==> config.mk <==
export PLATFORM = ihp-sg13g2
export DESIGN_NAME = shift_sched
export DESIGN_NICKNAME = d
export VERILOG_FILES = /design/src/rtl/shift_sched_pkg.sv /design/src/rtl/shift_sched_rr_arb.sv /design/src/rtl/shift_sched.sv
export SDC_FILE = /design/constraint.sdc
export NUM_CORES = 1
export LEC_CHECK = 0
export ABC_AREA = 1
export BUFFER_PORTS_ARGS = -buffer_cell sg13g2_buf_2
export CAP_MARGIN = 15
export CORE_MARGIN = 20
export CORE_UTILIZATION = 53
export DETAILED_ROUTE_END_ITERATION = 10
export PLACE_DENSITY = 0.87
export SLEW_MARGIN = 15
export SYNTH_ARGS = -nofsm -noshare
export SYNTH_HDL_FRONTEND = slang
export SYNTH_SLANG_ARGS = --single-unit
==> constraint.sdc <==
create_clock -name clk -period 2.3 [get_ports clk]
set_clock_uncertainty 0.1 [all_clocks]
set_input_delay 0.115 -clock clk [delete_from_list [all_inputs] [get_ports clk]]
set_output_delay 0.115 -clock clk [all_outputs]
set_load 0.1 [all_outputs]
==> src/rtl/shift_sched_pkg.sv <==
// Shared types and constants for the shift_sched controller.
// Optional rotate support is enabled with SHIFT_SCHED_ROT_EN.
package shift_sched_pkg;
    localparam int DW_P = 8;
    localparam int SW_P = 3;
    localparam int AW_P = 4;

    localparam int   SH_MAX_STEP = 7;
    localparam logic LR_LEFT     = 1'b1;
    localparam logic AL_ARITH    = 1'b1;

    typedef enum logic [1:0] {IDLE, SHIFT, RESP} state_t;

    typedef struct packed {
        logic [DW_P-1:0] din;
        logic [AW_P-1:0] amt;
        logic            lr;
        logic            al;
`ifdef SHIFT_SCHED_ROT_EN
        logic            rot;
`endif
    } req_t;
endpackage

==> src/rtl/shift_sched_rr_arb.sv <==
// Two-way round-robin arbiter; on a tie the requester not granted last time wins.
module shift_sched_rr_arb (
    input  logic [1:0] valid,
    input  logic       last_grant,
    input  logic       enable,
    output logic [1:0] grant,
    output logic       gidx
);
    always_comb begin
        grant = 2'b00;
        case (valid)
            2'b10:   gidx = 1'b1;
            2'b11:   gidx = ~last_grant;
            default: gidx = 1'b0;
        endcase
        if (enable && valid != 2'b00)
            grant = 2'b01 << gidx;
    end
endmodule

==> src/rtl/shift_sched.sv <==
// Shares one 8-bit barrel shifter between two requesters, building shifts of
// up to 15 bits from passes of at most 7. SHIFT_SCHED_ROT_EN adds rotates.
module shift_sched
    import shift_sched_pkg::*;
#(
    parameter int DW = DW_P,
    parameter int SW = SW_P,
    parameter int AW = AW_P
) (
    input  logic          clk,
    input  logic          rst,
    input  logic [1:0]    req_valid,
    output logic [1:0]    req_ready,
    input  logic [DW-1:0] req0_din,
    input  logic [DW-1:0] req1_din,
    input  logic [AW-1:0] req0_amt,
    input  logic [AW-1:0] req1_amt,
    input  logic          req0_lr,
    input  logic          req1_lr,
    input  logic          req0_al,
    input  logic          req1_al,
`ifdef SHIFT_SCHED_ROT_EN
    input  logic          req0_rot,
    input  logic          req1_rot,
`endif
    output logic          resp_valid,
    input  logic          resp_ready,
    output logic [DW-1:0] resp_data,
    output logic          resp_id,
    output logic [DW-1:0] sh_din,
    output logic [SW-1:0] sh_shamt,
    output logic          sh_lr,
    output logic          sh_al,
    input  logic [DW-1:0] sh_dout
);
    state_t        state, state_nx;
    logic [DW-1:0] acc;
    logic [AW-1:0] rem, rem_nx;
    logic [SW-1:0] step;
    logic          lr, al, id, last_grant;
    logic [1:0]    grant;
    logic          gidx, accept;
    req_t          sel;
`ifdef SHIFT_SCHED_ROT_EN
    logic          rot, phase;
    logic [DW-1:0] tmp;
`endif

    shift_sched_rr_arb u_arb (
        .valid      (req_valid),
        .last_grant (last_grant),
        .enable     (state == IDLE && !rst),
        .grant      (grant),
        .gidx       (gidx)
    );

    assign req_ready  = grant;
    assign accept     = |(req_valid & grant);
    assign resp_valid = (state == RESP);
    assign resp_data  = acc;
    assign resp_id    = id;

    assign step   = (rem > AW'(SH_MAX_STEP)) ? SW'(SH_MAX_STEP) : rem[SW-1:0];
    assign rem_nx = rem - AW'(step);

    always_comb begin
        sel = '0;
        if (gidx) begin
            sel.din = req1_din; sel.amt = req1_amt; sel.lr = req1_lr; sel.al = req1_al;
`ifdef SHIFT_SCHED_ROT_EN
            sel.rot = req1_rot;
`endif
        end else begin
            sel.din = req0_din; sel.amt = req0_amt; sel.lr = req0_lr; sel.al = req0_al;
`ifdef SHIFT_SCHED_ROT_EN
            sel.rot = req0_rot;
`endif
        end
    end

    always_comb begin
        state_nx = state;
        sh_din   = acc;
        sh_lr    = lr;
        sh_al    = al;
        sh_shamt = '0;
        case (state)
            IDLE:  if (accept) state_nx = SHIFT;
            SHIFT: begin
                sh_shamt = step;
                if (rem_nx == '0) state_nx = RESP;
`ifdef SHIFT_SCHED_ROT_EN
                // rotate = (din shifted by k) | (din shifted the other way by 8-k)
                if (rot) begin
                    sh_al = ~AL_ARITH;
                    if (phase) begin
                        sh_shamt = '0 - rem[SW-1:0];
                        sh_lr    = ~lr;
                        state_nx = RESP;
                    end else begin
                        state_nx = (rem == '0) ? RESP : SHIFT;
                    end
                end
`endif
            end
            RESP:    if (resp_ready) state_nx = IDLE;
            default: state_nx = IDLE;
        endcase
    end

    always_ff @(posedge clk) begin
        if (rst) begin
            state      <= IDLE;
            acc        <= '0;
            rem        <= '0;
            lr         <= 1'b0;
            al         <= 1'b0;
            id         <= 1'b0;
            last_grant <= 1'b1;
`ifdef SHIFT_SCHED_ROT_EN
            rot        <= 1'b0;
            phase      <= 1'b0;
            tmp        <= '0;
`endif
        end else begin
            state <= state_nx;
            case (state)
                IDLE: if (accept) begin
                    acc        <= sel.din;
                    rem        <= sel.amt;
                    lr         <= sel.lr;
                    al         <= sel.al;
                    id         <= gidx;
                    last_grant <= gidx;
`ifdef SHIFT_SCHED_ROT_EN
                    rot   <= sel.rot;
                    phase <= 1'b0;
                    if (sel.rot) rem <= AW'(sel.amt[SW-1:0]);
`endif
                end
                SHIFT: begin
`ifdef SHIFT_SCHED_ROT_EN
                    if (rot) begin
                        if (phase)          acc <= tmp | sh_dout;
                        else if (rem == '0) acc <= sh_dout;
                        else begin
                            tmp   <= sh_dout;
                            phase <= 1'b1;
                        end
                    end else
`endif
                    begin
                        acc <= sh_dout;
                        rem <= rem_nx;
                    end
                end
                default: ;
            endcase
        end
    end
endmodule

==> summary.md, run 1 <==
| Metric | Value |
|---|---|
| Clock slew at reported path FFs | `70 ps` |
| Ant diodes | `0` |
| Max stage delay on crit path | `230 ps` |
| Worst path cell trace | `nor2_2, nand2_2, nor2_2, inv_2, nor2_2, buf_2` |
| Crit share post-route | `55.3%` |
| Inserted Clock Buffers | `5` |
| Antenna Nets Post-Route | `0` |
| Routed len/inst | `19.6 µm` |
| Drt drc | `0` |
| Initial DRC Count | `27` |
| #FFs+latches synth | `18` |
| Final #Nets | `315` |
| Root buf cell | `buf_2` |
| Max-fanout violation count | `0` |
| Critical path's top delay family | `simple AND/OR/NAND/NOR gates` |
| Slew Viols, Final | `0` |
| DR vias/cell | `4.72` |
| Reg2reg path depth | `9` |
| R2r setup slk | `1080 ps` |
| H-tree depth | `2` |
| Share of layout cells above drive strength 1 | `41.6%` |
| Clk buf depth | `2` |
| Internal | `635 µW` |
| Worst relative slew slack | `91.2%` |
| GR Overflow Total | `0` |
| Initial cell density of the core | `56.1%` |
| Clock period minus final worst setup slack | `1270 ps` |
| Crit-path slowest cell | `buf_2` |
| Site row count | `17` |
| Vias in the first global route | `1,379` |
| Critical path required time | `2090 ps` |
| Sum of buffers and inverters on the critical path | `2` |
| DP Wirelength | `4.59 mm` |
| Setup violators final | `0` |
| Min-delay src | `rst` |
| Post-synthesis area per instance | `12.7 µm²` |
| Drt total wl | `5.37 mm` |
| Largest cells by area after synthesis | `dfrbpq_1 (36%), nand2_1 (12%), nor2_2 (7.2%)` |
| Filler cell count in the final layout | `237` |
| Synth warn | `1` |
| Crit path kind | `reg -> out` |
| Sequential Power Share | `46.9%` |
| Die area | `0.0116 mm²` |
| First-pass GRT wire length | `8.46 mm` |
| Clock latency on the worst-skew pair | `190 ps` |
| Hold depth | `2` |
| Worst-Margin Slew | `221 ps` |
| Commonest non-fill, non-tap cell in the layout | `buf_2` |
| Routed via count | `1,293` |
| Width of the die | `108 µm` |
| Critical Path Start Type | `register` |
| Crit-path max FO | `4` |
| Setup Buffers After CTS | `0` |
| Most used DFF post-synth | `dfrbpq_1` |
| CP Capture Type | `primary output` |
| Tot Pwr | `1.07 mW` |
| Yosys top cell by area | `dfrbpq_1` |
| RSZ-0062 raised after global routing | `no` |
| GPL Wtd Cong | `0.519` |
| Area Growth Syn to Fin | `27.5%` |
| Power Density | `346 mW/mm²` |
| Reg2Reg Capture Point | `resp_data[6]` |
| CTS tree | `done` |
| Initial antenna violation count | `0` |
| Max Clock Freq | `0.787 GHz` |
| Most frequent cells in the layout | `buf_2 (70), nand2_1 (39), dfrbpq_1 (18), tiehi (18), nor2_1 (17)` |
| CTS sink cnt | `18` |
| Seq/Total Area, Yosys | `36.4%` |
| Post-CTS Hold Buffers | `0` |
| Tapcell count | `0` |
| I/O pins | `66` |
| Total negative slack | `0 ps` |
| Post-Synthesis Cell Area | `0.00242 mm²` |
| GR Util All Layers | `6.76%` |
| Part of the power in combinational logic | `42.2%` |
| Crit path top cell by count | `nor2_2` |
| DRT Pass-1 Iters | `4` |
| Lkg Pwr | `91.3 nW` |
| Max cap viols | `0` |
| Sw power | `434 µW` |
| Clock group share of total power | `10.8%` |
| Switching share of power | `40.6%` |
| Synth unique cells | `22` |
| Mapped Cells | `191` |
| Buffers on Ports | `65` |
| CP arrival | `1060 ps` |
| Pin count of the biggest net entering global routing | `9` |
| Max IR drop VDD | `2690 µV` |
| Reg2reg start | `state[1]` |
| Fin. Hold Viols | `0` |
| Die H | `108 µm` |
| Status | `completed` |
| Hold Path End | `state[0]` |
| Hold crit path type | `in -> reg` |
| Yosys top cell area share | `36.4%` |
| CTS resizes | `0` |
| Core area | `0.00432 mm²` |
==> logic make-up after synthesis <==
group,Yosys count,share of synthesized area [%]
and+or+nand+nor,99,35.4
other,1,0.300
buffers and inverters,35,12.1
DFF,18,36.4
AOI/OAI and AO/OA,38,15.8
==> per-stage QoR <==
stage	utilization [%]	hold slack [ps]	instances	worst slack (ps)	area, µm²
floorplan	-	67.7	208	953	2540
global placement	70.2	198	267	1130	3030
detailed placement	70.2	198	267	1090	3030
CTS	71.5	2.32	274	1020	3090
global route	71.5	3.05	274	932	3090
finish	71.5	6.74	274	1030	3090
==> power groups by stage <==
stage          registers, mW  clock network [mW]  logic, mW
2_1_floorplan          0.594                   0      0.285
3_3_place_gp           0.509                   0      0.446
3_5_place_dp           0.509                   0      0.451
4_1_cts                0.503               0.118      0.452
5_1_grt                0.506               0.131      0.482
6_report               0.502               0.116      0.451
==> layer usage <==
metal / track usage, % / wire [µm] / up-vias
Metal1: - / - / 752
Metal2: 17.5 / 2940 / 517
Metal3: 10.4 / 2340 / 24
Metal4: 0 / 88 / 0
Metal5: 0 / 0 / -
==> cells in the mapped netlist (2+ instances only) <==
master / count
buf_1: 9
buf_8: 3
nor3_1: 2
inv_1: 14
o21ai_1: 15
nand2_2: 15
a21oi_2: 6
inv_2: 5
nand3_1: 7
buf_2: 2
a21oi_1: 15
nand2b_1: 2
dfrbpq_1: 18
nor2_1: 17
nor2_2: 16
nand2_1: 39
==> state kept, by name (all words and copies together) (netlist names) <==
signal,count
resp_id,1
sh_al,1
sh_lr,1
state,2
rem,4
resp_data,8
last_grant,1
==> worst register-to-register path, delay by kind of cell, from the launching register on <==
| family | cells | stage delay, ps |
|---|---|---|
| DFF | 1 | 240 |
| AOI/OAI and AO/OA | 1 | 30 |
| and+or+nand+nor | 5 | 340 |
| buffers and inverters | 3 | 410 |
==> cell type report <==
cell class / count / area [µm²] / area share (%)
multi-input combinational: 137 / 1240 / 40.2
timing repair buffer: 74 / 655 / 21.2
clock buffer: 5 / 45.4 / 1.47
sequential: 18 / 882 / 28.6
tie: 18 / 131 / 4.23
clock inverter: 2 / 10.9 / 0.353
inverter: 20 / 123 / 4.00
==> worst max path at each step <==
stage	startpoint	to	slack (ps)	depth (start not counted)
3_3_place_gp	rst	resp_data[6]	1130	9
2_1_floorplan	state[1]	state[1]	950	4
6_report	state[1]	req_ready[0]	1030	6
3_5_place_dp	rst	resp_data[6]	1090	9
4_1_cts	state[1]	req_ready[0]	1020	6
5_1_grt	state[1]	req_ready[0]	930	6
Note: power is estimated with default switching activity, not from simulation.
==> run 2, diff against run 1 <==
Settings changed: CORE_UTILIZATION 53 to 49, PLACE_DENSITY 0.87 to 0.81.
Clock period 2.3 ns to 1.2 ns, I/O delays scaled along.
==> run 2 against run 1 <==
  * Hold slack improved by 18 ps
  * Setup slack got worse by 960 ps
  * First-iteration DRC count increased by 150%
  * Critical endpoint is now sh_shamt[2]
==> summary.md, run 2 (synthesized netlist as in run 1, its figures left out) <==
| Metric | Value |
|---|---|
| First-pass GRT wire length | `8.51 mm (+0.59%)` |
| Hold crit path type | `in -> reg` |
| Critical Path Start Type | `register` |
| Drt total wl | `5.60 mm (+4.4%)` |
| Setup violators final | `0 (unchanged)` |
| Clock period minus final worst setup slack | `1130 ps` |
| CP arrival | `970 ps (-90 ps)` |
| Width of the die | `110 µm (+2.5%)` |
| Clock slew at reported path FFs | `50 ps (-20 ps)` |
| Filler cell count in the final layout | `239 (+0.84%)` |
| Crit-path max FO | `7 (+3)` |
| Initial DRC Count | `67 (+150%)` |
| Fin. Hold Viols | `0 (unchanged)` |
| Die H | `110 µm (+2.5%)` |
| Core area | `0.00450 mm² (+4.3%)` |
| Clk buf depth | `2 (unchanged)` |
| Max cap viols | `0 (unchanged)` |
| Final #Nets | `323 (+2.5%)` |
| Reg2reg start | `state[0]` |
| Crit share post-route | `94.4%` |
| Crit path kind | `reg -> out` |
| Largest register FFs | `8 (unchanged)` |
| Drt drc | `0 (unchanged)` |
| I/O pins | `66 (unchanged)` |
| Power Density | `668 mW/mm² (+93%)` |
| DRT Pass-1 Iters | `4 (unchanged)` |
| GPL Wtd Cong | `0.529 (+1.8%)` |
| Max IR drop VDD | `8590 µV (+220%)` |
| Ant diodes | `0 (unchanged)` |
| Total negative slack | `0 ps (unchanged)` |
| CP Capture Type | `primary output` |
| Commonest non-fill, non-tap cell in the layout | `buf_2` |
| Buffers on Ports | `65 (unchanged)` |
| Pin count of the biggest net entering global routing | `9 (unchanged)` |
| Min-delay src | `sh_dout[3]` |
| Max Clock Freq | `0.882 GHz` |
| Critical path required time | `1040 ps (-1050 ps)` |
| Antenna Nets Post-Route | `0 (unchanged)` |
| Max-fanout violation count | `0 (unchanged)` |
| DP Wirelength | `4.61 mm (+0.39%)` |
| DR vias/cell | `4.77 (+1.2%)` |
| H-tree depth | `2 (unchanged)` |
| Inserted Clock Buffers | `5 (unchanged)` |
| CP startpoint | `state[0]` |
| Die area | `0.0122 mm² (+5.1%)` |
| Share of layout cells above drive strength 1 | `42.8% (+1.2 points)` |
| Most frequent cells in the layout | `buf_2 (62), nand2_1 (39), tiehi (18), nor2_2 (17), dfrbpq_1 (17)` |
| Tapcell count | `0 (unchanged)` |
| Area Growth Syn to Fin | `37.2%` |
| Final hold slack | `24.6 ps (+17.9 ps)` |
| CTS sink cnt | `18 (unchanged)` |
| GR Overflow Total | `0 (unchanged)` |
| GR Util All Layers | `6.41% (-0.36 points)` |
| Status | `completed` |
| CTS tree | `done` |
| Worst-Margin Slew | `222 ps (+1.38 ps)` |
| Lkg Pwr | `95.4 nW (+4.5%)` |
| Routed len/inst | `19.8 µm (+1.1%)` |
| Routed via count | `1,351 (+4.5%)` |
| Initial antenna violation count | `0 (unchanged)` |
| Site row count | `17 (unchanged)` |
| Root buf cell | `buf_4` |
| Vias in the first global route | `1,404 (+1.8%)` |
| Slew Viols, Final | `0 (unchanged)` |
| Worst relative slew slack | `91.1% (about the same)` |
| Initial cell density of the core | `53.7% (-2.3 points)` |
| Clock latency on the worst-skew pair | `180 ps (about the same)` |
==> run 2: repair_timing <==
item,4_1_cts,5_1_grt
pin swaps,0,3
endpoints found under the setup margin,2,14
setup buffers,0,6
resized for setup,2,14
endpoints found under the hold margin,4,1
hold buffers,1,1
==> run 2: final cells by class <==
type	instances	area (µm²)	share of cell area [%]
repair buffers	82	840	25.3
clock inverters	2	10.9	0.328
multi-input cells	137	1250	37.6
tie cells	18	131	3.93
inverters	20	127	3.83
clock buffers	6	79.8	2.40
flip-flops and latches	18	884	26.6
==> run 2: per-layer routing <==
| metal | part of all wire (%) | wire length, µm | track usage [%] |
|---|---|---|---|
| Metal5 | 0 | 0 | 0 |
| Metal4 | 2.0 | 112 | 0 |
| Metal2 | 59 | 3310 | 17.5 |
| Metal3 | 39 | 2180 | 9.21 |
==> run 2: worst max-delay path: stages, from the launching register on <==
cell and delay [ps]:
dfrbpq_1 210, inv_1 50, nor2_2 150, inv_2 110, a21oi_1 120, buf_8 140
==> run 2: power breakdown <==
group          switching [mW]  internal, mW
Clock                   0.147         0.167
Combinational           0.667         0.270
Sequential             0.0445         0.921
Total                   0.858          1.36
==> run 2: path summary, 6_finish.rpt <==
path | slack [ps] | end | cells after the start
worst min register to register | 210 | sh_al | 2
worst max-delay path | 70 | sh_shamt[2] | 5
worst min-delay path | 20 | resp_data[3] | 5
worst max register to register | 130 | rem[2] | 8
==> run 2: stage by stage <==
step / instance area (µm²) / worst slack [ps] / util, % / cells / total power [mW]
after floorplan: 2550 / -8.76 / - / 208 / 1.69
after global placement: 3050 / 161 / 67.7 / 268 / 1.84
after detailed placement: 3050 / 165 / 67.7 / 268 / 1.85
after CTS: 3170 / 8.36 / 70.3 / 277 / 2.17
after global routing: 3320 / -2.82 / 73.7 / 283 / 2.31
final: 3320 / 66.8 / 73.7 / 283 / 2.22
==> run 3, diff against run 2 <==
Settings changed: ABC_AREA 1 to not set, PLACE_DENSITY 0.81 to 0.82.
==> run 3 against run 2 <==
  * First-iteration DRC count rose by 25%
  * Synthesized cell count fell by 13%
  * Sequential power fell by 3.8%
  * Global-route usage rose by 0.96 points
  * Combinational power fell by 23%
==> summary.md, run 3 <==
| Metric | Value |
|---|---|
| Power Density | `567 mW/mm² (-15%)` |
| Drt total wl | `6.13 mm (+9.4%)` |
| Drt drc | `0 (unchanged)` |
| Max Clock Freq | `0.884 GHz (+0.17%)` |
| Core area | `0.00441 mm² (-2.1%)` |
| Root buf cell | `buf_2` |
| DRT Pass-1 Iters | `4 (unchanged)` |
| Crit-path slowest cell | `dfrbpq_2` |
| Vias in the first global route | `1,478 (+5.3%)` |
| Commonest non-fill, non-tap cell in the layout | `buf_2` |
| Max stage delay on crit path | `210 ps (about the same)` |
| CP arrival | `970 ps (about the same)` |
| Inserted Clock Buffers | `5 (unchanged)` |
| Critical path required time | `1040 ps (about the same)` |
| Share of layout cells above drive strength 1 | `33.1% (-9.7 points)` |
| Hold depth | `3 (-2)` |
| Yosys top cell area share | `37.9% (+1.4 points)` |
| R2r setup slk | `90 ps (-40 ps)` |
| Initial antenna violation count | `0 (unchanged)` |
| I/O pins | `66 (unchanged)` |
| GPL Wtd Cong | `0.606 (+15%)` |
| Filler cell count in the final layout | `198 (-17%)` |
| Ant diodes | `0 (unchanged)` |
| Tapcell count | `0 (unchanged)` |
| Routed via count | `1,441 (+6.7%)` |
| Area Growth Syn to Fin | `42.1%` |
| Max IR drop VDD | `2830 µV (-67%)` |
| Post-synthesis mux area share | `0.779% (+0.78 points)` |
| Initial DRC Count | `84 (+25%)` |
| Critical Path Start Type | `register` |
| Mapped Cells | `166 (-13%)` |
| Clock period minus final worst setup slack | `1130 ps (-1.90 ps)` |
| Yosys top cell by area | `dfrbpq_1` |
| Initial cell density of the core | `52.8% (-0.93 points)` |
| Max cap viols | `0 (unchanged)` |
| Worst-Margin Slew | `260 ps (+38.2 ps)` |
| Status | `completed` |
| Sum of buffers and inverters on the critical path | `2 (-1)` |
| GR Overflow Total | `0 (unchanged)` |
| Top-count cell post-synth | `dfrbpq_1` |
| Synth unique cells | `28 (+27%)` |
| Fin. Hold Viols | `0 (unchanged)` |
| Crit share post-route | `94.3% (-0.16 points)` |
| Buffers on Ports | `65 (unchanged)` |
| Clock latency on the worst-skew pair | `190 ps (about the same)` |
| Largest register FFs | `8 (unchanged)` |
| Antenna Nets Post-Route | `0 (unchanged)` |
| Hold crit path type | `in -> reg` |
| Crit-path max FO | `5 (-2)` |
| Fraction of the mapped netlist area in simple logic gates | `32.2% (-3.2 points)` |
| Most frequent cells in the layout | `buf_2 (69), tiehi (18), buf_1 (18), o21ai_1 (16), dfrbpq_1 (16)` |
| Combinational family with the most area after synthesis | `simple AND/OR/NAND/NOR gates` |
| Worst path cell trace | `buf_1, nor4_2, and2_2, buf_16` |
| Worst relative slew slack | `89.6% (-1.5 points)` |
| Max-fanout violation count | `0 (unchanged)` |
| H-tree depth | `2 (unchanged)` |
| Die area | `0.0119 mm² (-2.4%)` |
| Width of the die | `109 µm (-1.2%)` |
| Post-Synthesis Cell Area | `0.00233 mm² (-3.7%)` |
| CP Capture Type | `primary output` |
| Clk buf depth | `2 (unchanged)` |
| Final #Nets | `298 (-7.7%)` |
| Xor/xnor share of the synthesized area | `0% (unchanged)` |
| Clock slew at reported path FFs | `70 ps (+20 ps)` |
| Critical path's top delay family | `simple AND/OR/NAND/NOR gates` |
| Slew Viols, Final | `0 (unchanged)` |
| Register area | `885 µm² (+0.21%)` |
| Setup violators final | `0 (unchanged)` |
| Seq/Total Area, Yosys | `37.9% (+1.4 points)` |
| Fin worst setup slack | `68.7 ps (+1.90 ps)` |
| Pin count of the biggest net entering global routing | `9 (unchanged)` |
| Total negative slack | `0 ps (unchanged)` |
| First-pass GRT wire length | `9.72 mm (+14%)` |
| Routed len/inst | `23.8 µm (+20%)` |
| GR Util All Layers | `7.37% (+0.96 points)` |
| CTS tree | `done` |
| Die H | `109 µm (-1.2%)` |
| Lkg Pwr | `94.7 nW (-0.76%)` |
| Post-synthesis compound-gate area fraction | `18.6% (+2.8 points)` |
| #FFs+latches synth | `18 (unchanged)` |
| Reg2Reg Capture Point | `rem[1]` |
| Pre-CTS setup slack | `79.7 ps (-85.6 ps)` |
| Multi-input gate area | `0.00122 mm² (-2.3%)` |
| Hold Path End | `resp_data[0]` |
| Reg2reg start | `state[0]` |
| Most used DFF post-synth | `dfrbpq_1` |
| DR vias/cell | `5.61 (+17%)` |
| Site row count | `17 (unchanged)` |
| Post-synth top cells | `dfrbpq_1 (18), o21ai_1 (16), buf_1 (15), nor2_1 (15)` |
| Largest cells by area after synthesis | `dfrbpq_1 (38%), and3_1 (7.1%), a221oi_1 (6.2%)` |
| Synth warn | `1 (unchanged)` |
| RSZ-0062 raised after global routing | `no` |
| Min-delay src | `req0_din[0]` |
| DP Wirelength | `5.15 mm (+12%)` |
| CTS sink cnt | `18 (unchanged)` |
| Post-synthesis area per instance | `14.0 µm² (+11%)` |
| Crit path kind | `reg -> out` |
| Reg2reg path depth | `5 (-3)` |
[run 3: cell families after synthesis]
group	count (synthesis)
mux	1
simple gates	72
flops	18
compound gates	41
buf+inv	33
other cells	1
[run 3: area by class of cell]
| type | instances | share of cell area (%) |
|---|---|---|
| clock buffers | 5 | 1.37 |
| repair buffers | 88 | 28.8 |
| multi-input cells | 114 | 36.8 |
| flip-flops and latches | 18 | 26.7 |
| clock inverters | 2 | 0.329 |
| tie cells | 18 | 3.95 |
| inverters | 12 | 1.97 |
[run 3: worst max-delay path by stage]
stage | start | to | slack, ps | depth (start not counted)
2_1_floorplan | state[1] | state[1] | 60 | 5
3_3_place_gp | state[0] | rem[0] | 150 | 5
3_5_place_dp | state[0] | resp_data[5] | 80 | 5
4_1_cts | state[0] | req_ready[0] | 10 | 4
5_1_grt | state[0] | req_ready[0] | 10 | 4
6_report | state[0] | req_ready[1] | 70 | 4
[run 3: metrics by stage]
step | utilization [%] | hold slack (ps) | instance area (µm²) | power [mW] | std cells
finish | 75.1 | 14.8 | 3310 | 1.88 | 257
global route | 75.1 | 15.3 | 3310 | 1.96 | 257
CTS | 74.5 | 9.96 | 3290 | 1.87 | 255
detailed placement | 72.6 | 162 | 3200 | 1.65 | 247
global placement | 72.6 | 159 | 3200 | 1.63 | 247
floorplan | - | 95.3 | 2460 | 1.45 | 183
[run 3: worst reg2reg max path: stages, from the launching register on]
cell,delay [ps]
dfrbpq_2,220
buf_1,130
nand2b_1,160
and4_1,130
or4_1,150
a21oi_1,80
[run 3: metal layers]
| metal | vias up | routed length, µm | part of all wire [%] | global-route usage [%] |
|---|---|---|---|---|
| Metal4 | 0 | 215 | 3.5 | 0.0805 |
| Metal2 | 651 | 3330 | 54 | 19.8 |
| Metal3 | 38 | 2580 | 42 | 10.8 |
| Metal1 | 752 | - | - | - |
| Metal5 | - | 0 | 0 | 0 |
[run 3: report_power, final]
group	switching [mW]	internal [mW]	total (mW)
logic	0.496	0.221	0.717
clock network	0.145	0.0881	0.233
registers	0.0350	0.893	0.928
total	0.676	1.20	1.88
[run 3: what timing repair did]
action | in CTS | in global routing
setup buffers | 0 | 2
gates resized for setup | 1 | 6
hold buffers | 1 | 0
hold endpoints to repair | 1 | 0
setup endpoints to repair | 2 | 9
